This run uses the IHP SG13G2 PDK with a modified .lib file. The gates' delay, capacitance and power values were changed, so the results differ from those of the original IHP SG13G2. The other PDK files (.lef, .gds, wire RC) are unchanged.

[config.mk]
export PLATFORM = ihp-sg13g2
export DESIGN_NAME = dmem_arbiter
export DESIGN_NICKNAME = d
export VERILOG_FILES = /design/src/rtl/dmem_arb_pkg.sv /design/src/rtl/dmem_arbiter.sv
export SDC_FILE = /design/constraint.sdc
export NUM_CORES = 1
export LEC_CHECK = 0
export ABC_CLOCK_PERIOD_IN_PS = 1740
export BUFFER_PORTS_ARGS = -buffer_cell sg13g2_buf_4
export CAP_MARGIN = 20
export CORE_MARGIN = 20
export CORE_UTILIZATION = 40
export DETAILED_ROUTE_END_ITERATION = 8
export LIB_FILES = /design/modified/sg13g2_stdcell_typ_1p20V_25C.lib
export PLACE_DENSITY = 0.82
export SYNTH_ARGS = -nofsm -noshare
export SYNTH_HDL_FRONTEND = slang
export SYNTH_SLANG_ARGS = --single-unit
[constraint.sdc]
create_clock -name clock -period 1.74 [get_ports clock]
set_clock_uncertainty 0.2 [all_clocks]
set_input_delay 0.261 -clock clock [delete_from_list [all_inputs] [get_ports clock]]
set_output_delay 0.261 -clock clock [all_outputs]
set_load 0.01 [all_outputs]
[src/rtl/dmem_arb_pkg.sv]
// Shared types and defaults for the two-port data-memory arbiter.
// The arbiter state machine, the owner index type and the default
// parameter values live here so the arbiter and its parent agree on them.

package dmem_arb_pkg;

    // Default data/address width, matching the data RAM.
    localparam int DEFAULT_SIZE     = 32;

    // Default number of consecutive owned cycles before a forced handover.
    localparam int DEFAULT_MAX_HOLD = 8;

    // Width of the hold counter; wide enough for MAX_HOLD up to 255.
    localparam int HOLD_WIDTH       = 8;

    // Arbiter states: nobody owns the RAM, or port 0 / port 1 owns it.
    typedef enum logic [1:0] {
        IDLE = 2'd0,
        OWN0 = 2'd1,
        OWN1 = 2'd2
    } arb_state_t;

    // Index of a requesting port (0 = CPU data port, 1 = loader/debug port).
    typedef logic owner_t;

    localparam owner_t PORT0 = 1'b0;
    localparam owner_t PORT1 = 1'b1;

    // Ownership state that corresponds to a given port.
    function automatic arb_state_t own_state(input owner_t port);
        return (port == PORT1) ? OWN1 : OWN0;
    endfunction

endpackage

[src/rtl/dmem_arbiter.sv]
// Two-port arbiter in front of a single-port data RAM.
// One port at a time owns the RAM; the owner's request is forwarded
// combinationally, writes commit on the edge ending the owned cycle and
// reads return registered data with a one-cycle valid pulse.
// An owner may hold the RAM for at most MAX_HOLD consecutive cycles while
// the other port waits, unless it asserts its lock input.
// Optional feature: define DMEM_ARB_ROUND_ROBIN_EN to resolve simultaneous
// requests from IDLE in favour of the port that did not own the RAM last;
// without it simultaneous requests from IDLE always go to port 0.

module dmem_arbiter
    import dmem_arb_pkg::*;
#(
    parameter int SIZE     = DEFAULT_SIZE,
    parameter int MAX_HOLD = DEFAULT_MAX_HOLD
) (
    input  logic            clock,
    input  logic            nreset,

    input  logic            req0,
    input  logic            we0,
    input  logic            lock0,
    input  logic [SIZE-1:0] addr0,
    input  logic [SIZE-1:0] wdata0,

    input  logic            req1,
    input  logic            we1,
    input  logic            lock1,
    input  logic [SIZE-1:0] addr1,
    input  logic [SIZE-1:0] wdata1,

    output logic            gnt0,
    output logic            gnt1,
    output logic            rvalid0,
    output logic            rvalid1,
    output logic [SIZE-1:0] rdata0,
    output logic [SIZE-1:0] rdata1,

    output logic [SIZE-1:0] ram_address,
    output logic [SIZE-1:0] ram_data,
    output logic            ram_wren,
    output logic            ram_wread,
    input  logic [SIZE-1:0] ram_salida
);

    localparam logic [HOLD_WIDTH-1:0] HOLD_LIMIT = HOLD_WIDTH'(MAX_HOLD);

    arb_state_t            state;
    arb_state_t            next_state;
    logic [HOLD_WIDTH-1:0] hold_count;
    owner_t                tie_port;
    logic                  read0;
    logic                  read1;
    logic                  hold_expired;

`ifdef DMEM_ARB_ROUND_ROBIN_EN
    owner_t                last_owner;
`endif

    // Winner of a simultaneous request from IDLE.
    always_comb begin
`ifdef DMEM_ARB_ROUND_ROBIN_EN
        tie_port = ~last_owner;
`else
        tie_port = PORT0;
`endif
    end

    // Owner has used up its hold budget (counter saturates at the limit).
    always_comb begin
        hold_expired = (hold_count == HOLD_LIMIT);
    end

    // Next owner: grant from IDLE, release, forced handover, or stay.
    always_comb begin
        next_state = state;
        case (state)
            IDLE: begin
                if (req0 && req1) begin
                    next_state = own_state(tie_port);
                end else if (req0) begin
                    next_state = OWN0;
                end else if (req1) begin
                    next_state = OWN1;
                end
            end
            OWN0: begin
                if (!lock0) begin
                    if (!req0) begin
                        next_state = req1 ? OWN1 : IDLE;
                    end else if (hold_expired && req1) begin
                        next_state = OWN1;
                    end
                end
            end
            OWN1: begin
                if (!lock1) begin
                    if (!req1) begin
                        next_state = req0 ? OWN0 : IDLE;
                    end else if (hold_expired && req0) begin
                        next_state = OWN0;
                    end
                end
            end
            default: begin
                next_state = IDLE;
            end
        endcase
    end

    // Forward the owner's access to the RAM; everything is zero otherwise.
    always_comb begin
        ram_address = '0;
        ram_data    = '0;
        ram_wren    = 1'b0;
        ram_wread   = 1'b0;
        read0       = 1'b0;
        read1       = 1'b0;
        case (state)
            OWN0: begin
                if (req0) begin
                    ram_address = addr0;
                    ram_data    = wdata0;
                    ram_wren    = we0;
                    ram_wread   = ~we0;
                    read0       = ~we0;
                end
            end
            OWN1: begin
                if (req1) begin
                    ram_address = addr1;
                    ram_data    = wdata1;
                    ram_wren    = we1;
                    ram_wread   = ~we1;
                    read1       = ~we1;
                end
            end
            default: begin
                ram_address = '0;
            end
        endcase
    end

    // Arbiter state, registered grants, hold counter and read return path.
    // The hold counter loads 1 on a new grant so that it equals the number
    // of cycles owned so far, including the current one.
    always_ff @(posedge clock or negedge nreset) begin
        if (!nreset) begin
            state      <= IDLE;
            gnt0       <= 1'b0;
            gnt1       <= 1'b0;
            hold_count <= '0;
            rvalid0    <= 1'b0;
            rvalid1    <= 1'b0;
            rdata0     <= '0;
            rdata1     <= '0;
`ifdef DMEM_ARB_ROUND_ROBIN_EN
            last_owner <= PORT1;
`endif
        end else begin
            state <= next_state;
            gnt0  <= (next_state == OWN0);
            gnt1  <= (next_state == OWN1);

            if (next_state == IDLE) begin
                hold_count <= '0;
            end else if (next_state != state) begin
                hold_count <= HOLD_WIDTH'(1);
            end else if (!hold_expired) begin
                hold_count <= hold_count + HOLD_WIDTH'(1);
            end

            rvalid0 <= read0;
            rvalid1 <= read1;
            if (read0) begin
                rdata0 <= ram_salida;
            end
            if (read1) begin
                rdata1 <= ram_salida;
            end

`ifdef DMEM_ARB_ROUND_ROBIN_EN
            if ((next_state != IDLE) && (next_state != state)) begin
                last_owner <= (next_state == OWN1) ? PORT1 : PORT0;
            end
`endif
        end
    end

endmodule
[ihp-sg13g2_excerpts/config.mk]
# Excerpt of ihp-sg13g2/config.mk
# A value set with ?= is a default, which the design's own settings replace.
export DONT_USE_CELLS += \
sg13g2_lgcp_1 \
sg13g2_sighold \
sg13g2_slgcp_1 \
sg13g2_dfrbp_2
export MIN_ROUTING_LAYER    ?= Metal2
export MAX_ROUTING_LAYER    ?= Metal5
[ihp-sg13g2_excerpts/tech.lef]
# Excerpt of ihp-sg13g2/lef/sg13g2_tech.lef
LAYER Metal1
  TYPE ROUTING ;
  DIRECTION HORIZONTAL ;
  PITCH 0.42 ;
  WIDTH 0.16 ;
END Metal1
LAYER Metal2
  TYPE ROUTING ;
  DIRECTION VERTICAL ;
  PITCH 0.48 ;
  WIDTH 0.20 ;
END Metal2
LAYER Metal3
  TYPE ROUTING ;
  DIRECTION HORIZONTAL ;
  PITCH 0.42 ;
  WIDTH 0.20 ;
END Metal3
LAYER Metal4
  TYPE ROUTING ;
  DIRECTION VERTICAL ;
  PITCH 0.48 ;
  WIDTH 0.20 ;
END Metal4
LAYER Metal5
  TYPE ROUTING ;
  DIRECTION HORIZONTAL ;
  PITCH 0.42 ;
  WIDTH 0.20 ;
END Metal5
# Excerpt of ihp-sg13g2/lef/sg13g2_stdcell.lef
SITE CoreSite
  CLASS CORE ;
  SIZE 0.48 BY 3.78 ;
END CoreSite
[ihp-sg13g2_excerpts/setRC.tcl]
# Excerpt of ihp-sg13g2/setRC.tcl
# Resistance in kohm and capacitance in pF, per um of wire. Final timing uses extracted values instead.
set_layer_rc -layer Metal2 -resistance 2.53519E-03 -capacitance 1.69121E-04
set_layer_rc -layer Metal3 -resistance 1.54329E-03 -capacitance 1.82832E-04
set_layer_rc -layer Metal4 -resistance 6.31424E-04 -capacitance 1.66454E-04
set_layer_rc -layer Metal5 -resistance 6.84051E-04 -capacitance 8.57431E-05
set_wire_rc -signal -resistance 2.07259E-03 -capacitance 1.73072E-04
set_wire_rc -clock -resistance 2.48603E-03 -capacitance 1.44812E-04
[ihp-sg13g2_excerpts/modified/cells.lib]
/* Modified .lib (not the original IHP SG13G2 values) */
/* An excerpt, not the whole library; the values are the modified ones that the flow read. It holds,
   for a selection of cell families, the type with the most instances after synthesis of the first
   run. Some cells of the worst setup path after layout of the first run are included. Some of that
   path's arcs have their delay table, with only the index points near the path's slews and loads.
   Where several tables fit an arc's edges, the slowest sets its delay; tables that set no delay on
   this path are left out. The other tables are samples, cut to their first index points. Everything
   else is left out. */
/* /design/modified/sg13g2_stdcell_typ_1p20V_25C.lib (modified) */
library (sg13g2_stdcell_typ_1p20V_25C) {
  delay_model : table_lookup;
  capacitive_load_unit (1,pf);
  leakage_power_unit : "1pW";
  time_unit : "1ns";
  voltage_unit : "1V";
  nom_voltage : 1.2;
  power_lut_template (POWER_7x7ds1) {
    variable_1 : input_transition_time;
    variable_2 : total_output_net_capacitance;
  }
  lu_table_template (TIMING_DELAY_7x7ds1) {
    variable_1 : input_net_transition;
    variable_2 : total_output_net_capacitance;
  }
  power_lut_template (passive_POWER_7x1ds1) {
    variable_1 : input_transition_time;
  }
  cell (sg13g2_a22oi_1) {
    area : 10.8486;
    cell_leakage_power : 52.7687;
    pin (Y) {
      direction : "output";
      function : "!((A1*A2)+(B1*B2))";
      timing () {
        related_pin : "A1";
        timing_sense : negative_unate;
        timing_type : combinational;
        when : "(A2 * B1)";
        cell_fall (TIMING_DELAY_7x7ds1) {
          index_1 ("0.0186, 0.0966, 0.174");
          index_2 ("0.001, 0.0234");
          values ( \
            "0.0529417, 0.166207", \
            "0.0905426, 0.216234", \
            "0.114795, 0.260752" \
          );
        }
      }
      internal_power () {
        related_pin : "B2";
        rise_power (POWER_7x7ds1) {
          index_1 ("0.0186, 0.0966");
          index_2 ("0.001, 0.0234");
          values ( \
            "0.00146482, 0.00160314", \
            "0.00131492, 0.00147515" \
          );
        }
      }
    }
    pin (A1) {
      direction : "input";
      capacitance : 0.00288636;
    }
    pin (A2) {
      direction : "input";
      capacitance : 0.00287899;
    }
    pin (B1) {
      direction : "input";
      capacitance : 0.00282522;
    }
    pin (B2) {
      direction : "input";
      capacitance : 0.00280431;
    }
  }
  cell (sg13g2_and2_1) {
    area : 9.072;
    cell_leakage_power : 93.5748;
    pin (X) {
      direction : "output";
      function : "(A*B)";
    }
    pin (A) {
      direction : "input";
      capacitance : 0.00353416;
    }
    pin (B) {
      direction : "input";
      capacitance : 0.00352521;
    }
  }
  cell (sg13g2_and2_2) {
    area : 10.8864;
    pin (X) {
      direction : "output";
      function : "(A*B)";
      timing () {
        related_pin : "B";
        timing_sense : positive_unate;
        timing_type : combinational;
        cell_rise (TIMING_DELAY_7x7ds1) {
          index_1 ("0.0186, 0.0966");
          index_2 ("0.0468, 0.078");
          values ( \
            "0.167502, 0.212411", \
            "0.202499, 0.247462" \
          );
        }
      }
    }
    pin (A) {
      direction : "input";
      capacitance : 0.00352871;
    }
    pin (B) {
      direction : "input";
      capacitance : 0.00354898;
    }
  }
  cell (sg13g2_buf_8) {
    area : 23.5872;
    cell_leakage_power : 533.371;
    pin (X) {
      direction : "output";
      function : "A";
      timing () {
        related_pin : "A";
        timing_sense : positive_unate;
        timing_type : combinational;
        cell_rise (TIMING_DELAY_7x7ds1) {
          index_1 ("0.0186, 0.0966, 0.174");
          index_2 ("0.001, 0.1872");
          values ( \
            "0.0832469, 0.191779", \
            "0.139581, 0.249866", \
            "0.176231, 0.289441" \
          );
        }
      }
    }
    pin (A) {
      direction : "input";
      capacitance : 0.0106216;
    }
  }
  cell (sg13g2_dfrbpq_1) {
    area : 48.9888;
    cell_leakage_power : 183.786;
    pin (Q) {
      direction : "output";
      function : "IQ";
    }
    pin (CLK) {
      direction : "input";
      capacitance : 0.00357289;
      internal_power () {
        rise_power (passive_POWER_7x1ds1) {
          index_1 ("0.0186, 0.0966, 0.174");
          values ( \
            "0.00806416, 0.00778216, 0.00780144" \
          );
        }
      }
    }
    pin (D) {
      direction : "input";
      capacitance : 0.00183131;
    }
    pin (RESET_B) {
      direction : "input";
      capacitance : 0.00656179;
    }
    ff (IQ,IQN) {
      clear : "RESET_B'";
      clocked_on : "CLK";
      next_state : "D";
    }
  }
  cell (sg13g2_dfrbpq_2) {
    area : 50.8032;
    pin (Q) {
      direction : "output";
      function : "IQ";
      timing () {
        related_pin : "CLK";
        timing_sense : non_unate;
        timing_type : rising_edge;
        cell_rise (TIMING_DELAY_7x7ds1) {
          index_1 ("0.0186, 0.0966, 0.174");
          index_2 ("0.001, 0.0468, 0.078");
          values ( \
            "0.137333, 0.196181, 0.231899", \
            "0.168123, 0.226964, 0.262655", \
            "0.189186, 0.248014, 0.283672" \
          );
        }
      }
    }
    pin (CLK) {
      direction : "input";
      capacitance : 0.00358499;
    }
    pin (D) {
      direction : "input";
      capacitance : 0.00183603;
    }
    pin (RESET_B) {
      direction : "input";
      capacitance : 0.00661863;
    }
    ff (IQ,IQN) {
      clear : "RESET_B'";
      clocked_on : "CLK";
      next_state : "D";
    }
  }
  cell (sg13g2_inv_1) {
    area : 5.4432;
    cell_leakage_power : 47.2524;
    pin (Y) {
      direction : "output";
      function : "!(A)";
    }
    pin (A) {
      direction : "input";
      capacitance : 0.00286745;
    }
  }
  cell (sg13g2_inv_2) {
    area : 7.2576;
    pin (Y) {
      direction : "output";
      function : "!(A)";
      timing () {
        related_pin : "A";
        timing_sense : negative_unate;
        timing_type : combinational;
        cell_rise (TIMING_DELAY_7x7ds1) {
          index_1 ("0.0966, 0.174");
          index_2 ("0.001, 0.0468");
          values ( \
            "0.0511685, 0.192608", \
            "0.0628163, 0.24336" \
          );
        }
      }
    }
    pin (A) {
      direction : "input";
      capacitance : 0.00567488;
    }
  }
  cell (sg13g2_mux2_1) {
    area : 18.144;
    cell_leakage_power : 140.413;
    pin (X) {
      direction : "output";
      function : "(!S*A0)+(S*A1)";
      timing () {
        related_pin : "A0";
        timing_sense : positive_unate;
        timing_type : combinational;
        cell_rise (TIMING_DELAY_7x7ds1) {
          index_1 ("0.0186, 0.0966, 0.174");
          index_2 ("0.001, 0.0234");
          values ( \
            "0.0699862, 0.132546", \
            "0.101446, 0.1643", \
            "0.122854, 0.1865" \
          );
        }
      }
      internal_power () {
        related_pin : "S";
        rise_power (POWER_7x7ds1) {
          index_1 ("0.0186, 0.0966, 0.174");
          index_2 ("0.001, 0.0234, 0.039");
          values ( \
            "0.00508299, 0.00529613, 0.00531153", \
            "0.00503184, 0.00523417, 0.00526687", \
            "0.00501437, 0.00517705, 0.00521154" \
          );
        }
      }
    }
    pin (A0) {
      direction : "input";
      capacitance : 0.00269713;
    }
    pin (A1) {
      direction : "input";
      capacitance : 0.00279807;
    }
    pin (S) {
      direction : "input";
      capacitance : 0.0048988;
    }
  }
  cell (sg13g2_nand2_1) {
    area : 7.2576;
    cell_leakage_power : 40.6228;
    pin (Y) {
      direction : "output";
      function : "!(A*B)";
      timing () {
        related_pin : "A";
        timing_sense : negative_unate;
        timing_type : combinational;
        cell_rise (TIMING_DELAY_7x7ds1) {
          index_1 ("0.0186, 0.0966");
          index_2 ("0.001, 0.0234");
          values ( \
            "0.0308965, 0.11813", \
            "0.0594396, 0.176138" \
          );
        }
      }
    }
    pin (A) {
      direction : "input";
      capacitance : 0.00297251;
    }
    pin (B) {
      direction : "input";
      capacitance : 0.00306746;
    }
  }
  cell (sg13g2_nor2_1) {
    area : 7.2576;
    cell_leakage_power : 32.3402;
    pin (Y) {
      direction : "output";
      function : "!(A+B)";
    }
    pin (A) {
      direction : "input";
      capacitance : 0.00334475;
    }
    pin (B) {
      direction : "input";
      capacitance : 0.00321097;
    }
  }
  cell (sg13g2_nor2b_2) {
    area : 12.7008;
    pin (Y) {
      direction : "output";
      function : "!(A+!B_N)";
      timing () {
        related_pin : "B_N";
        timing_sense : positive_unate;
        timing_type : combinational;
        cell_rise (TIMING_DELAY_7x7ds1) {
          index_1 ("0.0186, 0.0966");
          index_2 ("0.001, 0.0468");
          values ( \
            "0.0777717, 0.211842", \
            "0.115418, 0.249606" \
          );
        }
      }
    }
    pin (A) {
      direction : "input";
      capacitance : 0.00623882;
    }
    pin (B_N) {
      direction : "input";
      capacitance : 0.00294852;
    }
  }
  cell (sg13g2_o21ai_1) {
    area : 9.072;
    cell_leakage_power : 56.988;
    pin (Y) {
      direction : "output";
      function : "!((A1+A2)*B1)";
      timing () {
        related_pin : "A1";
        timing_sense : negative_unate;
        timing_type : combinational;
        cell_rise (TIMING_DELAY_7x7ds1) {
          index_1 ("0.0186, 0.0966, 0.174");
          index_2 ("0.001, 0.0234, 0.039");
          values ( \
            "0.0882308, 0.295188, 0.436899", \
            "0.12586, 0.337962, 0.480047", \
            "0.150327, 0.37457, 0.517175" \
          );
        }
      }
    }
    pin (A1) {
      direction : "input";
      capacitance : 0.00364127;
    }
    pin (A2) {
      direction : "input";
      capacitance : 0.00360785;
    }
    pin (B1) {
      direction : "input";
      capacitance : 0.0034664;
    }
  }
  cell (sg13g2_or2_1) {
    area : 9.072;
    cell_leakage_power : 60.8944;
    pin (X) {
      direction : "output";
      function : "(A+B)";
      timing () {
        related_pin : "A";
        timing_sense : positive_unate;
        timing_type : combinational;
        cell_rise (TIMING_DELAY_7x7ds1) {
          index_1 ("0.0186, 0.0966, 0.174");
          index_2 ("0.001, 0.0234, 0.039");
          values ( \
            "0.072713, 0.15782, 0.213848", \
            "0.120654, 0.206436, 0.262533", \
            "0.151571, 0.238475, 0.294519" \
          );
        }
      }
    }
    pin (A) {
      direction : "input";
      capacitance : 0.00232062;
    }
    pin (B) {
      direction : "input";
      capacitance : 0.00215929;
    }
  }
  cell (sg13g2_xor2_1) {
    area : 14.5152;
    cell_leakage_power : 81.3195;
    pin (X) {
      direction : "output";
      function : "(A^B)";
      timing () {
        related_pin : "A";
        timing_sense : non_unate;
        timing_type : combinational;
        cell_rise (TIMING_DELAY_7x7ds1) {
          index_1 ("0.0186, 0.0966");
          index_2 ("0.001, 0.0234, 0.039");
          values ( \
            "0.0651861, 0.21164, 0.311947", \
            "0.096947, 0.248381, 0.349014" \
          );
        }
      }
    }
    pin (A) {
      direction : "input";
      capacitance : 0.00677942;
    }
    pin (B) {
      direction : "input";
      capacitance : 0.00606002;
    }
  }
}
(results with the modified .lib)
Word level (Yosys, flattened, before mapping)
Index checks and enable logic that the tools add are counted.

Eq/ne operators: 7. Add/subtract/negate cells: 1. Mux-type cells: 29. Bitwise operators: 2. Reductions and logical operators: 5.

Operators with widths (number): $mux W32 (4); $pmux W32 S2 (2); $mux W8 (3); $mux W2 (10); $add A8 B1 Y8 const B (1); $eq A8 B4 Y1 const B (1); $mux W1 (7); $pmux W2 S3 (1); $eq A2 B1 Y1 const B (2); $eq A2 B2 Y1 const B (2); $logic_not A2 Y1 (2); $pmux W1 S2 (2); $logic_and A1 B1 Y1 (3); $ne A3 B1 Y1 const B (1); $ne A2 B2 Y1 (1); $not A1 Y1 (2).

Register bits after elaboration: 78. Output and inout bits: 134. Input bits: 168.

Depth between registers and ports, before layout
Gate-level depths: netlist of the first run.

Word-level depth: 9. Depth in mapped cells: 6. Depth with buffers taken out: 5.

Worst setup path before layout of the first run
No wires, ideal clock.

Kind: register to output. Start point: reg state[0]. End point: out ram_data[12]. Path slack: 0.295 ns. Data arrival time: 0.984 ns. Cell stages (with the launch flop): 7. Data required time: 1.279 ns. Cells stage by stage: dfrbpq_1 -> nor2b_2 -> and2_2 -> buf_8 -> buf_2 -> a22oi_1 -> inv_1.

Cells in the longest elaborated chain, start to end: 2.

RTL lines: from (decl) (RTL line dmem_arbiter.sv:48) `arb_state_t state;`; from (signal assigned) (RTL line dmem_arbiter.sv:161) `state <= next_state;`; $eq A2 B2 Y1 or $eq A2 B1 Y1 (tied branches) (RTL line dmem_arbiter.sv:119) `case (state)`; $pmux W32 S2 * (RTL line dmem_arbiter.sv:119); to (decl) (RTL line dmem_arbiter.sv:40) `output logic [SIZE-1:0] ram_data,`.

Every way passes the cells marked *; elsewhere a longest branch is shown, timed or not.

Worst setup path after layout of the first run
Start point: reg state[0]. End point: out ram_data[14].

Same word-level chain as after synthesis.

The excerpt's cells in the synthesized netlist of the first run
Cells by type: dfrbpq_1 (number 76, total area 3723.1 um^2); inv_1 (number 69, total area 375.6 um^2); a22oi_1 (number 67, total area 726.9 um^2); mux2_1 (number 65, total area 1179.4 um^2); nor2_1 (number 11, total area 79.8 um^2); buf_8 (number 10, total area 235.9 um^2); xor2_1 (number 4, total area 58.1 um^2); nand2_1 (number 4, total area 29.0 um^2); nor2b_2 (number 2, total area 25.4 um^2); and2_1 (number 2, total area 18.1 um^2); o21ai_1 (number 2, total area 18.1 um^2); and2_2 (number 1, total area 10.9 um^2); or2_1 (number 1, total area 9.1 um^2); types not in the excerpt (16) (number 34, total area 471.7 um^2); all cells (number 348, total area 6961.1 um^2).

Slew, load and delay along the final worst setup path of the first run
Extracted parasitics: loads include the wires, and delays are computed at the effective capacitance, not at the whole load.

Kind: register to output. Clock arrival at the launching flip-flop: 0.5743 ns.

Arcs: dfrbpq_2 (timing arc CLK->Q, transitions rise->rise, wire delay to the input 0.0000 ns, input slew 0.0608 ns, fanout 3, load capacitance 0.0214 pF, cell delay 0.1799 ns); nor2b_2 (timing arc B_N->Y, transitions rise->rise, wire delay to the input 0.0003 ns, input slew 0.0455 ns, fanout 2, load capacitance 0.0135 pF, cell delay 0.1274 ns); and2_2 (timing arc B->X, transitions rise->rise, wire delay to the input 0.0002 ns, input slew 0.0726 ns, fanout 7, load capacitance 0.0560 pF, cell delay 0.2044 ns); buf_8 (timing arc A->X, transitions rise->rise, wire delay to the input 0.0013 ns, input slew 0.1269 ns, fanout 7, load capacitance 0.0624 pF, cell delay 0.1901 ns); buf_8 (timing arc A->X, transitions rise->rise, wire delay to the input 0.0011 ns, input slew 0.0692 ns, fanout 7, load capacitance 0.0351 pF, cell delay 0.1397 ns); a22oi_1 (timing arc A1->Y, transitions rise->fall, wire delay to the input 0.0006 ns, input slew 0.0477 ns, fanout 1, load capacitance 0.0115 pF, cell delay 0.1224 ns); inv_2 (timing arc A->Y, transitions fall->rise, wire delay to the input 0.0002 ns, input slew 0.1086 ns, fanout 1, load capacitance 0.0174 pF, cell delay 0.1058 ns); buf_8 (timing arc A->X, transitions rise->rise, wire delay to the input 0.0004 ns, input slew 0.0859 ns, fanout 1, load capacitance 0.0143 pF, cell delay 0.1397 ns).

Data arrival time: 1.7878 ns. Data required time: 1.2790 ns. Path slack: -0.5088 ns.

(results with the modified .lib)
==> results of run 1 <==
==> cell type report <==
cell class	count	area share, %
sequential	76	26.9
inverter	69	3.42
clock buffer	21	3.10
multi-input combinational	182	17.6
timing repair buffer	410	49.0
==> flip-flops by register name (all words and copies together) (netlist names) <==
| signal | flops |
|---|---|
| gnt1 | 1 |
| rvalid1 | 1 |
| state | 1 |
| hold_count | 8 |
| rdata0 | 32 |
| rvalid0 | 1 |
| rdata1 | 32 |
==> how the worst min path moves through the flow <==
stage / slack [ns] / endpoint / startpoint
after CTS: -0.01 / rdata1[25] / we1
after global placement: 0.06 / rdata1[16] / rdata1[16]
after detailed placement: 0.07 / rdata1[9] / rdata1[9]
after floorplan: 0.07 / rdata0[22] / rdata0[22]
final: -0.07 / rdata1[25] / we1
after global routing: -0.08 / rdata1[25] / we1
==> logic make-up (layout without fill, tap and decap cells) <==
family | after synthesis | after routing | synth area share (%)
compound gates | 75 | 75 | 11.7
simple gates | 35 | 35 | 4.72
flops | 76 | 76 | 53.5
buf+inv | 90 | 500 | 11.7
xor+xnor | 7 | 7 | 1.46
mux | 65 | 65 | 16.9
==> metal layers <==
layer	part of all wire (%)	wire length, microns	vias up	track usage [%]
Metal1	-	-	2092	-
Metal2	61	17600	2167	38.2
Metal3	33	9650	175	15.5
Metal4	6.1	1770	0	1.31
Metal5	0	0	-	0
==> critical path: cells and delay by family, from the launching register on <==
family,cells,cell delay (ns)
AOI/OAI and AO/OA,1,0.12
buffers and inverters,4,0.58
DFF,1,0.18
and+or+nand+nor,2,0.33
==> repair_timing <==
action / CTS / global route
setup buffers: 10 / 2
pin swaps: 53 / 12
setup endpoints to repair: 66 / 105
gates resized for setup: 145 / 31
gates cloned: 0 / 0
hold endpoints to repair: 85 / 2
==> power groups by stage <==
stage / logic [uW] / registers, uW / clock network (uW)
2_1_floorplan: 844 / 2900 / 0
3_3_place_gp: 2370 / 2850 / 0
3_5_place_dp: 2440 / 2870 / 0
4_1_cts: 2930 / 2850 / 1040
5_1_grt: 3290 / 2930 / 1100
6_report: 3100 / 2870 / 1020
==> stage by stage <==
stage	hold WS, ns	power (uW)
2_1_floorplan	0.0726	3740
6_report	-0.0718	6990
3_3_place_gp	0.0646	5220
4_1_cts	-0.0138	6820
5_1_grt	-0.0807	7330
3_5_place_dp	0.0662	5300
==> Yosys cell counts (3+ instances only) <==
library cell  count
dfrbpq_1         76
inv_1            69
a22oi_1          67
mux2_1           65
nor2_1           11
buf_8            10
buf_2             5
nand2_1           4
xor2_1            4
a21oi_1           3
buf_1             3
buf_16            3
nand3_1           3
nor2b_1           3
xnor2_1           3
==> reports/results.ini, run 1 <==
[logic_synthesis]
netlist_area_sq_um = 6960
syn_inst = 348
synth.avg_cell_area_sq_um = 20.0
yosys_warnings = 1
ys_seq_area_share_pct = 53.5
synth_flop_cell = dfrbpq_1
synthTopCellsByArea = dfrbpq_1 (53%), mux2_1 (17%), a22oi_1 (10%), inv_1 (5.4%), buf_8 (3.4%)
yosysTopAreaCell = dfrbpq_1
synth_nets = 516
synth-seq-cells = 76
synth.distinct_cells = 29
synth_top_area_share_pct = 53.5

[floorplan]
initial_core_util_pct = 41.2
core_area_sq_um = 16900
n_tap_cell = 0
dieArea_sq_um = 29600
die_h_microns = 172
die_w_microns = 172
row_count = 34
io_pins = 302

[placement]
dp_hpwl_microns = 21900
io_buffers = 301
place_area_sq_um = 11500
gp_congestion = 0.554
place_inst = 690
dp_slack_ns = -0.212

[grt]
grt_pass1_wl_microns = 40200
grt_pass1_vias = 4531
overflow = 0
grt_max_degree = 17
antenna_found_initial = 0
grt_util_all_layers_pct = 13.0

[status]
violations = hold timing, fanout limit, setup timing
status = finished with violations

[clock_tree]
postCtsHoldBufs = 35
cts_max_level = 4
cts_tree = built
clk_path_buf_depth = 2
cts_root_buf = buf_4
cts_sinks = 76
numCtsBuffers = 17
clock_latency_ns = 0.58
path_clk_slew_ns = 0.06

[sta]
final.setup.worst_slack_ns = -0.509
grt_setup_unrepaired = true
finalSetupViolations = 66
hold_viol = 2
drv_fanout = 1
finalSetupTns_ns = -28.70
drv_slew = 0
period_minus_slack_ns = 2.25
holdWs_ns = -0.0718
fmax_mhz = 445
relSlewSlack_pct = 83.9
tightestPinTransition_ns = 0.404
fin_crit_sh_pct = 129

[power_and_ir_drop]
ir_worst_vdd_uv = 8690
internal-power_uw = 4510
net-switching-power_uw = 2480
pwr-share-seq_pct = 41.1
p_clk_share_pct = 14.6
swShare_pct = 35.5
combPwrFrac_pct = 44.3
power.density_nw_per_um2 = 506
leakagePower_uw = 0.244

[worst_setup_path]
critPathSlowestCell = and2_2
critPathRequiredTime_ns = 1.28
r2r-start = state[0]
endpoint = ram_data[14]
cp_max_fo = 7
ff2ff_path_depth = 8
cp_common_cell = buf_8
cp_cell_sequence = nor2b_2, and2_2, buf_8, buf_8, a22oi_1, inv_2, buf_8
reg2reg_slack_ns = 0.07
r2r_end = rdata0[15]
setup.worst_path.end_class = primary output
cpPeakStageDelay_ns = 0.20
worstSetupPathType = flop to primary output
worstPathArrival_ns = 1.79
worstSetupStartpointType = flop
cp-startpoint = state[0]

[layout]
layout-drive-gt1-share_pct = 57.0
nets = 924
layout_common_cells = buf_4 (247), buf_8 (100), dfrbpq_1 (74)
layout_commonest_cell = buf_4
fin_cells = 758
area_growth_syn_to_layout_pct = 98.6
insertedDiodeCount = 0
final-seq-area_sq_um = 3730
multi_input_area_sq_um = 2430
finish.instance_area_sq_um = 13800
final_util_pct = 81.8
n_fill_cell = 551

[routing]
via_per_inst = 5.85
wirelength_microns = 29000
first_pass_iters = 4
drtIter0Drc = 244
drc = 0
wl_per_cell_microns = 38.3
vias = 4434
ant_nets = 0

[worst_hold_path]
holdPathStages = 4
hold_class = primary input to flop

[flow_run]
maxCapViolations = 0

(Power assumes the default switching activity.)
==> run 2: changes to the inputs <==
--- a/config.mk
+++ b/config.mk
@@ -5,6 +5,7 @@
 export SDC_FILE = /design/constraint.sdc
 export NUM_CORES = 1
 export LEC_CHECK = 0
+export ABC_AREA = 1
 export ABC_CLOCK_PERIOD_IN_PS = 1740
 export BUFFER_PORTS_ARGS = -buffer_cell sg13g2_buf_4
 export CAP_MARGIN = 20
@@ -12,7 +13,7 @@
 export CORE_UTILIZATION = 40
 export DETAILED_ROUTE_END_ITERATION = 8
 export LIB_FILES = /design/modified/sg13g2_stdcell_typ_1p20V_25C.lib
-export PLACE_DENSITY = 0.82
+export PLACE_DENSITY = 0.8
 export SYNTH_ARGS = -nofsm -noshare
 export SYNTH_HDL_FRONTEND = slang
 export SYNTH_SLANG_ARGS = --single-unit
(results with the modified .lib)
==> run 2 against run 1 <==
- the flow finishes with violations (fanout limit, setup timing)
- wire length shrank 3.1%
- flip-flop and latch count stayed put
- design area increased by 2.3%
- total power is 4.9% lower
- global-route usage shrank 1.5 points
- combinational power decreased by 8.1%
- register-to-register slack worse by 0.14 ns
- non-clock buffer count grew 21
- critical path type unchanged
- critical endpoint is now ram_address[12]
==> reports/results.ini, run 2 <==
[logic_synthesis]
synth.distinct_cells = 24  ; was 29
netlist_area_sq_um = 7550  ; was 6960 sq um
synth_top_area_share_pct = 49.3  ; was 53.5%
ys_top_cells_by_count = inv_1 (102), dfrbpq_1 (76), nor2_1 (72), nand2_1 (67), a21oi_1 (66)  ; was dfrbpq_1 (76), inv_1 (69), a22oi_1 (67), mux2_1 (65), nor2_1 (11)
yosys_warnings = 1  ; unchanged
ys_seq_area_share_pct = 49.3  ; was 53.5%
synth_nets = 698  ; was 516
synthTopCellsByArea = dfrbpq_1 (49%), a21oi_1 (7.9%), o21ai_1 (7.8%), inv_1 (7.4%), nor2_1 (6.9%)  ; was dfrbpq_1 (53%), mux2_1 (17%), a22oi_1 (10%), inv_1 (5.4%), buf_8 (3.4%)
syn_inst = 530  ; was 348
yosysMostFrequentCell = inv_1  ; was dfrbpq_1
synth_flop_cell = dfrbpq_1  ; unchanged
synth.avg_cell_area_sq_um = 14.2  ; was 20.0 sq um
yosysTopAreaCell = dfrbpq_1  ; unchanged
synth-seq-cells = 76  ; unchanged

[layout]
area_growth_syn_to_layout_pct = 87.4  ; was 98.6%
layout-drive-gt1-share_pct = 45.2  ; was 57.0%
fin_cells = 953  ; was 758
top_regs = rdata0 (32), rdata1 (32), hold_count (8)  ; unchanged
layout_commonest_cell = buf_4  ; unchanged
layout_common_cells = buf_4 (304), inv_1 (102), dfrbpq_1 (75)  ; was buf_4 (247), buf_8 (100), dfrbpq_1 (74)
nets = 1119  ; was 924
insertedDiodeCount = 0  ; unchanged
final_util_pct = 78.1  ; was 81.8%

[routing]
wirelength_microns = 28100  ; was 29000 microns
wl_per_cell_microns = 29.5  ; was 38.3 microns
vias = 4931  ; was 4434
ant_nets = 0  ; unchanged
via_per_inst = 5.17  ; was 5.85
first_pass_iters = 4  ; unchanged
drtIter0Drc = 211  ; was 244
drc = 0  ; unchanged

[grt]
use_metal2_pct = 27.8  ; was 38.2%
grt_pass1_wl_microns = 39400  ; was 40200 microns
overflow = 0  ; unchanged
grt_pass1_vias = 4900  ; was 4531
antenna_found_initial = 0  ; unchanged
grt.busiest_layer = Metal2  ; unchanged
use_metal4_pct = 0.131  ; was 1.31%
grt_max_degree = 17  ; unchanged
grt_util_all_layers_pct = 11.5  ; was 13.0%
metal3_usage_pct = 19.2  ; was 15.5%

[worst_setup_path]
crit_buf_inv = 4  ; unchanged
setup.worst_path.end_class = primary output  ; unchanged
r2r-start = gnt1  ; was state[0]
critPathRequiredTime_ns = 1.28  ; about the same
critPathSlowestCell = buf_8  ; was and2_2
critPathTopFamily = buffers and inverters  ; unchanged
cp-startpoint = gnt1  ; was state[0]
worstSetupPathType = flop to primary output  ; unchanged
worstPathArrival_ns = 1.92  ; was 1.79 ns
cp_common_cell = buf_4  ; was buf_8
worstSetupStartpointType = flop  ; unchanged
cp_cell_sequence = buf_2, nor2_2, nand2_2, buf_8, buf_4, o21ai_1, buf_4  ; was nor2b_2, and2_2, buf_8, buf_8, a22oi_1, inv_2, buf_8
cp_max_fo = 8  ; was 7
cpPeakStageDelay_ns = 0.23  ; was 0.20 ns

[floorplan]
die_h_microns = 177  ; was 172 microns
n_tap_cell = 0  ; unchanged
core_area_sq_um = 18100  ; was 16900 sq um
row_count = 35  ; was 34
die_w_microns = 177  ; was 172 microns
dieArea_sq_um = 31500  ; was 29600 sq um
io_pins = 302  ; unchanged
initial_core_util_pct = 41.7  ; was 41.2%

[placement]
gp_congestion = 0.659  ; was 0.554
dp_hpwl_microns = 22600  ; was 21900 microns
place_inst = 883  ; was 690
dp_slack_ns = -0.299  ; was -0.212 ns
io_buffers = 301  ; unchanged

[power_and_ir_drop]
ir_worst_vdd_uv = 4160  ; was 8690 uV
leakagePower_uw = 0.253  ; was 0.244 uW
p_total_uw = 6650  ; was 6990 uW
internal-power_uw = 4180  ; was 4510 uW
pwr-share-seq_pct = 42.2  ; was 41.1%
power.density_nw_per_um2 = 470  ; was 506 nW/um^2
swShare_pct = 37.1  ; was 35.5%
combPwrFrac_pct = 42.9  ; was 44.3%
net-switching-power_uw = 2470  ; was 2480 uW
p_clk_share_pct = 14.9  ; was 14.6%

[sta]
grt_setup_unrepaired = true  ; unchanged
fmax_mhz = 420  ; was 445 MHz
final.setup.worst_slack_ns = -0.641  ; was -0.509 ns
hold_viol = 0  ; was 2
drv_fanout = 1  ; unchanged
drv_slew = 0  ; unchanged
relSlewSlack_pct = 86.9  ; was 83.9%
fin_crit_sh_pct = 137  ; was 129%
finalSetupViolations = 96  ; was 66
tightestPinTransition_ns = 0.330  ; was 0.404 ns
period_minus_slack_ns = 2.38  ; was 2.25 ns

[clock_tree]
clk_path_buf_depth = 2  ; unchanged
numCtsBuffers = 17  ; unchanged
cts_max_level = 4  ; unchanged
cts_sinks = 76  ; unchanged
clock_latency_ns = 0.57  ; was 0.58 ns
path_clk_slew_ns = 0.06  ; about the same
cts_root_buf = buf_4  ; unchanged
cts_tree = built  ; unchanged

[flow_run]
maxCapViolations = 0  ; unchanged

[worst_hold_path]
hp-start = we1  ; unchanged
hold_class = primary input to flop  ; unchanged

[status]
violations = fanout limit, setup timing  ; was hold timing, fanout limit, setup timing
status = finished with violations  ; unchanged

==> run 2: power by group through the flow <==
| stage | logic [uW] | registers [uW] | clock network [uW] |
|---|---|---|---|
| 3_3_place_gp | 2430 | 2800 | 0 |
| 2_1_floorplan | 875 | 2860 | 0 |
| 4_1_cts | 2690 | 2800 | 1010 |
| 6_report | 2850 | 2810 | 993 |
| 3_5_place_dp | 2510 | 2810 | 0 |
| 5_1_grt | 3120 | 2870 | 1090 |
==> run 2: worst paths after layout <==
path                       cells past startpoint         endpoint  slack [ns]
setup / recovery                               7  ram_address[12]       -0.64
max in group asynchronous                      4       rdata1[16]        0.41
hold / removal                                 6       rdata1[11]        0.06
hold reg to reg                                2       rdata1[11]        0.08
min in group asynchronous                      2        rdata1[2]        0.35
setup reg to reg                              11       rdata0[20]       -0.07
==> run 2: metal layers <==
| layer | vias up | part of all wire [%] | routed length (microns) |
|---|---|---|---|
| Metal1 | 2557 | - | - |
| Metal2 | 2225 | 48 | 13400 |
| Metal3 | 145 | 49 | 13800 |
| Metal4 | 4 | 3.2 | 898 |
| Metal5 | - | 0.043 | 12 |
==> run 2: kinds of logic (layout without fill, tap and decap cells) <==
kind of cell	count (synthesis)	after routing	synth area share [%]
buffers and inverters	137	560	14.4
XOR/XNOR	6	6	1.15
AO/OA/AOI/OAI	132	132	15.9
flip-flops	76	76	49.3
AND/OR/NAND/NOR	179	179	19.2
==> run 2: tightest hold or removal path, cell delays in order <==
cell,delay (ns)
buf_4,0.11
nor2_2,0.06
buf_2,0.13
buf_8,0.15
nor2_1,0.06
a21oi_1,0.04
==> run 2: final cells by class <==
| cell class | instances | area, sq um |
|---|---|---|
| Inverter | 108 | 610 |
| Fill cell | 689 | 3960 |
| Sequential cell | 76 | 3720 |
| Timing Repair Buffer | 431 | 6570 |
| Multi-Input combinational cell | 317 | 2810 |
| Clock buffer | 21 | 428 |
==> run 2: what timing repair did <==
action | CTS | global route
hold endpoints to repair | 82 | 0
setup buffers | 7 | 13
pin swaps | 9 | 11
gates resized for setup | 52 | 58
hold buffers | 35 | 0
setup endpoints to repair | 84 | 114
==> run 2: through the flow <==
| step | instance area [sq um] | hold WS, ns | TNS (ns) |
|---|---|---|---|
| CTS | 13600 | -0.0297 | -36.02 |
| global placement | 12200 | 0.0646 | -5.07 |
| floorplan | 7550 | 0.0713 | 0 |
| detailed placement | 12200 | 0.0689 | -11.08 |
| global route | 14100 | 0.0447 | -50.70 |
| finish | 14100 | 0.0646 | -37.90 |
==> run 3: changes to the inputs <==
--- a/config.mk
+++ b/config.mk
@@ -14,6 +14,7 @@
 export DETAILED_ROUTE_END_ITERATION = 8
 export LIB_FILES = /design/modified/sg13g2_stdcell_typ_1p20V_25C.lib
 export PLACE_DENSITY = 0.8
+export SKIP_CTS_REPAIR_TIMING = 1
 export SYNTH_ARGS = -nofsm -noshare
 export SYNTH_HDL_FRONTEND = slang
 export SYNTH_SLANG_ARGS = --single-unit
(results with the modified .lib)
==> run 3 against run 2 <==
- the flow finishes with violations (hold timing, fanout limit, setup timing)
- via count fell by 1.2%
- sequential power barely moved
- core utilization fell by 2.4 points
- wire length fell by 1.2%
- non-clock buffer count fell by 10
- largest power group is now sequential cells
- largest cell class unchanged
==> reports/results.ini, run 3 (synthesized netlist as in run 2, its figures left out) <==
[routing]
wirelength_microns = 27800  ; was 28100 microns
wl_metal3_microns = 13600  ; was 13800 microns
first_pass_iters = 4  ; unchanged
dr_wl_metal4_microns = 645  ; was 898 microns
drtIter0Drc = 286  ; was 211
metal2_length_microns = 13500  ; was 13400 microns
ant_nets = 0  ; unchanged
wl_per_cell_microns = 29.5  ; about the same
drc = 0  ; unchanged
vias = 4872  ; was 4931
via_per_inst = 5.17  ; about the same

[floorplan]
die_h_microns = 177  ; unchanged
dieArea_sq_um = 31500  ; unchanged
row_count = 35  ; unchanged
die_w_microns = 177  ; unchanged
initial_core_util_pct = 41.7  ; unchanged
io_pins = 302  ; unchanged
core_area_sq_um = 18100  ; unchanged
n_tap_cell = 0  ; unchanged

[clock_tree]
cts_tree = built  ; unchanged
cts_max_level = 4  ; unchanged
cts_sinks = 76  ; unchanged
clk_path_buf_depth = 2  ; unchanged
path_clk_slew_ns = 0.06  ; about the same
numCtsBuffers = 17  ; unchanged
clock_latency_ns = 0.57  ; about the same
cts_root_buf = buf_4  ; unchanged

[sta]
period_minus_slack_ns = 2.46  ; was 2.38 ns
tightestPinTransition_ns = 0.372  ; was 0.330 ns
grt_setup_unrepaired = true  ; unchanged
fmax_mhz = 407  ; was 420 MHz
drv_slew = 0  ; unchanged
drv_fanout = 1  ; unchanged
hold_viol = 4  ; was 0
fin_crit_sh_pct = 141  ; was 137%
relSlewSlack_pct = 85.2  ; was 86.9%
holdWs_ns = -0.0458  ; was 0.0646 ns
finalSetupViolations = 66  ; was 96
final.setup.worst_slack_ns = -0.718  ; was -0.641 ns

[placement]
place_area_sq_um = 12200  ; unchanged
gp_congestion = 0.659  ; unchanged
dp_slack_ns = -0.299  ; unchanged
dp_hpwl_microns = 22600  ; unchanged
io_buffers = 301  ; unchanged

[layout]
nets = 1109  ; was 1119
layout-drive-gt1-share_pct = 43.8  ; was 45.2%
area_growth_syn_to_layout_pct = 81.5  ; was 87.4%
top_regs = rdata0 (32), rdata1 (32), hold_count (8)  ; unchanged
finish.instance_area_sq_um = 13700  ; was 14100 sq um
insertedDiodeCount = 0  ; unchanged
layout_commonest_cell = buf_4  ; unchanged
layout_common_cells = buf_4 (308), inv_1 (102), dfrbpq_1 (75)  ; was buf_4 (304), inv_1 (102), dfrbpq_1 (75)

[grt]
overflow = 0  ; unchanged
grt_pass1_vias = 4660  ; was 4900
antenna_found_initial = 0  ; unchanged
grt_pass1_wl_microns = 36700  ; was 39400 microns
grt_max_degree = 17  ; unchanged
grt_util_all_layers_pct = 10.7  ; was 11.5%

[worst_setup_path]
crit_buf_inv = 4  ; unchanged
ff2ff_path_depth = 11  ; unchanged
worstSetupPathType = flop to primary output  ; unchanged
critPathTopFamily = buffers and inverters  ; unchanged
cp_max_fo = 6  ; was 8
worstPathArrival_ns = 2.00  ; was 1.92 ns
r2r_end = rdata1[18]  ; was rdata0[20]
reg2reg_slack_ns = 0.01  ; was -0.07 ns
critPathSlowestCell = buf_2  ; was buf_8
worstSetupStartpointType = flop  ; unchanged
cpPeakStageDelay_ns = 0.23  ; about the same
cp_cell_sequence = buf_2, nor2_2, nand2_2, buf_2, buf_2, o21ai_1, buf_4  ; was buf_2, nor2_2, nand2_2, buf_8, buf_4, o21ai_1, buf_4
critPathRequiredTime_ns = 1.28  ; about the same
setup.worst_path.end_class = primary output  ; unchanged
cp_common_cell = buf_2  ; was buf_4
r2r-start = gnt1  ; unchanged

[power_and_ir_drop]
power.density_nw_per_um2 = 475  ; was 470 nW/um^2
leakagePower_uw = 0.252  ; was 0.253 uW
p_total_uw = 6500  ; was 6650 uW
ir_worst_vdd_uv = 3780  ; was 4160 uV

[worst_hold_path]
holdPathStages = 5  ; was 6
hold_class = primary input to flop  ; unchanged
hp-start = we0  ; was we1
hold_end = rdata0[0]  ; was rdata1[11]

[status]
violations = hold timing, fanout limit, setup timing  ; was fanout limit, setup timing
status = finished with violations  ; unchanged

[flow_run]
maxCapViolations = 0  ; unchanged

run 3: changes by cell type in the layout (fill, tap and decap cells not counted), sizes merged:
cell | before | now
buf | 417 | 407
run 3: worst reg2reg max path, stage by stage (launching register included):
cell      delay, ns
dfrbpq_1       0.17
inv_2          0.06
nor2_2         0.09
nand2_2        0.14
buf_1          0.16
nor2_2         0.12
buf_2          0.17
buf_8          0.13
buf_16         0.13
buf_2          0.14
nor2_1         0.04
a21oi_1        0.09
run 3: worst max path at each step:
stage | start | endpoint | slack [ns] | cells past startpoint
final | gnt1 | ram_data[10] | -0.72 | 7
after global placement | req1 | ram_data[22] | -0.16 | 8
after CTS | gnt1 | ram_address[7] | -0.82 | 9
after detailed placement | req1 | rdata1[8] | -0.30 | 9
after global routing | gnt1 | ram_data[10] | -0.82 | 7
after floorplan | gnt1 | ram_address[11] | 0.21 | 8
run 3: layout make-up:
type                            instances  area [sq um]
Clock buffer                           21           428
Inverter                              108           610
Multi-Input combinational cell        317          2770
Fill cell                             743          4400
Timing Repair Buffer                  421          6170
Sequential cell                        76          3720
run 3: through the flow:
| step | TNS, ns | utilization [%] | std cells |
|---|---|---|---|
| floorplan | 0 | - | 530 |
| global placement | -5.07 | 67.6 | 882 |
| detailed placement | -11.08 | 67.6 | 883 |
| CTS | -48.27 | 70.0 | 904 |
| global route | -45.66 | 75.7 | 943 |
| finish | -37.33 | 75.7 | 943 |
run 3: where the power goes:
| group | total, uW | switching, uW | internal, uW |
|---|---|---|---|
| Combinational | 2710 | 1550 | 1160 |
| Clock | 992 | 521 | 471 |
| Sequential | 2800 | 345 | 2460 |
| Total | 6500 | 2410 | 4090 |
run 3: metal layers:
layer / global-route usage [%] / up-vias / part of all wire (%)
Metal1: - / 2533 / -
Metal2: 24.2 / 2223 / 49
Metal3: 19.0 / 116 / 49
Metal4: 0 / 0 / 2.3
Metal5: 0 / - / 0
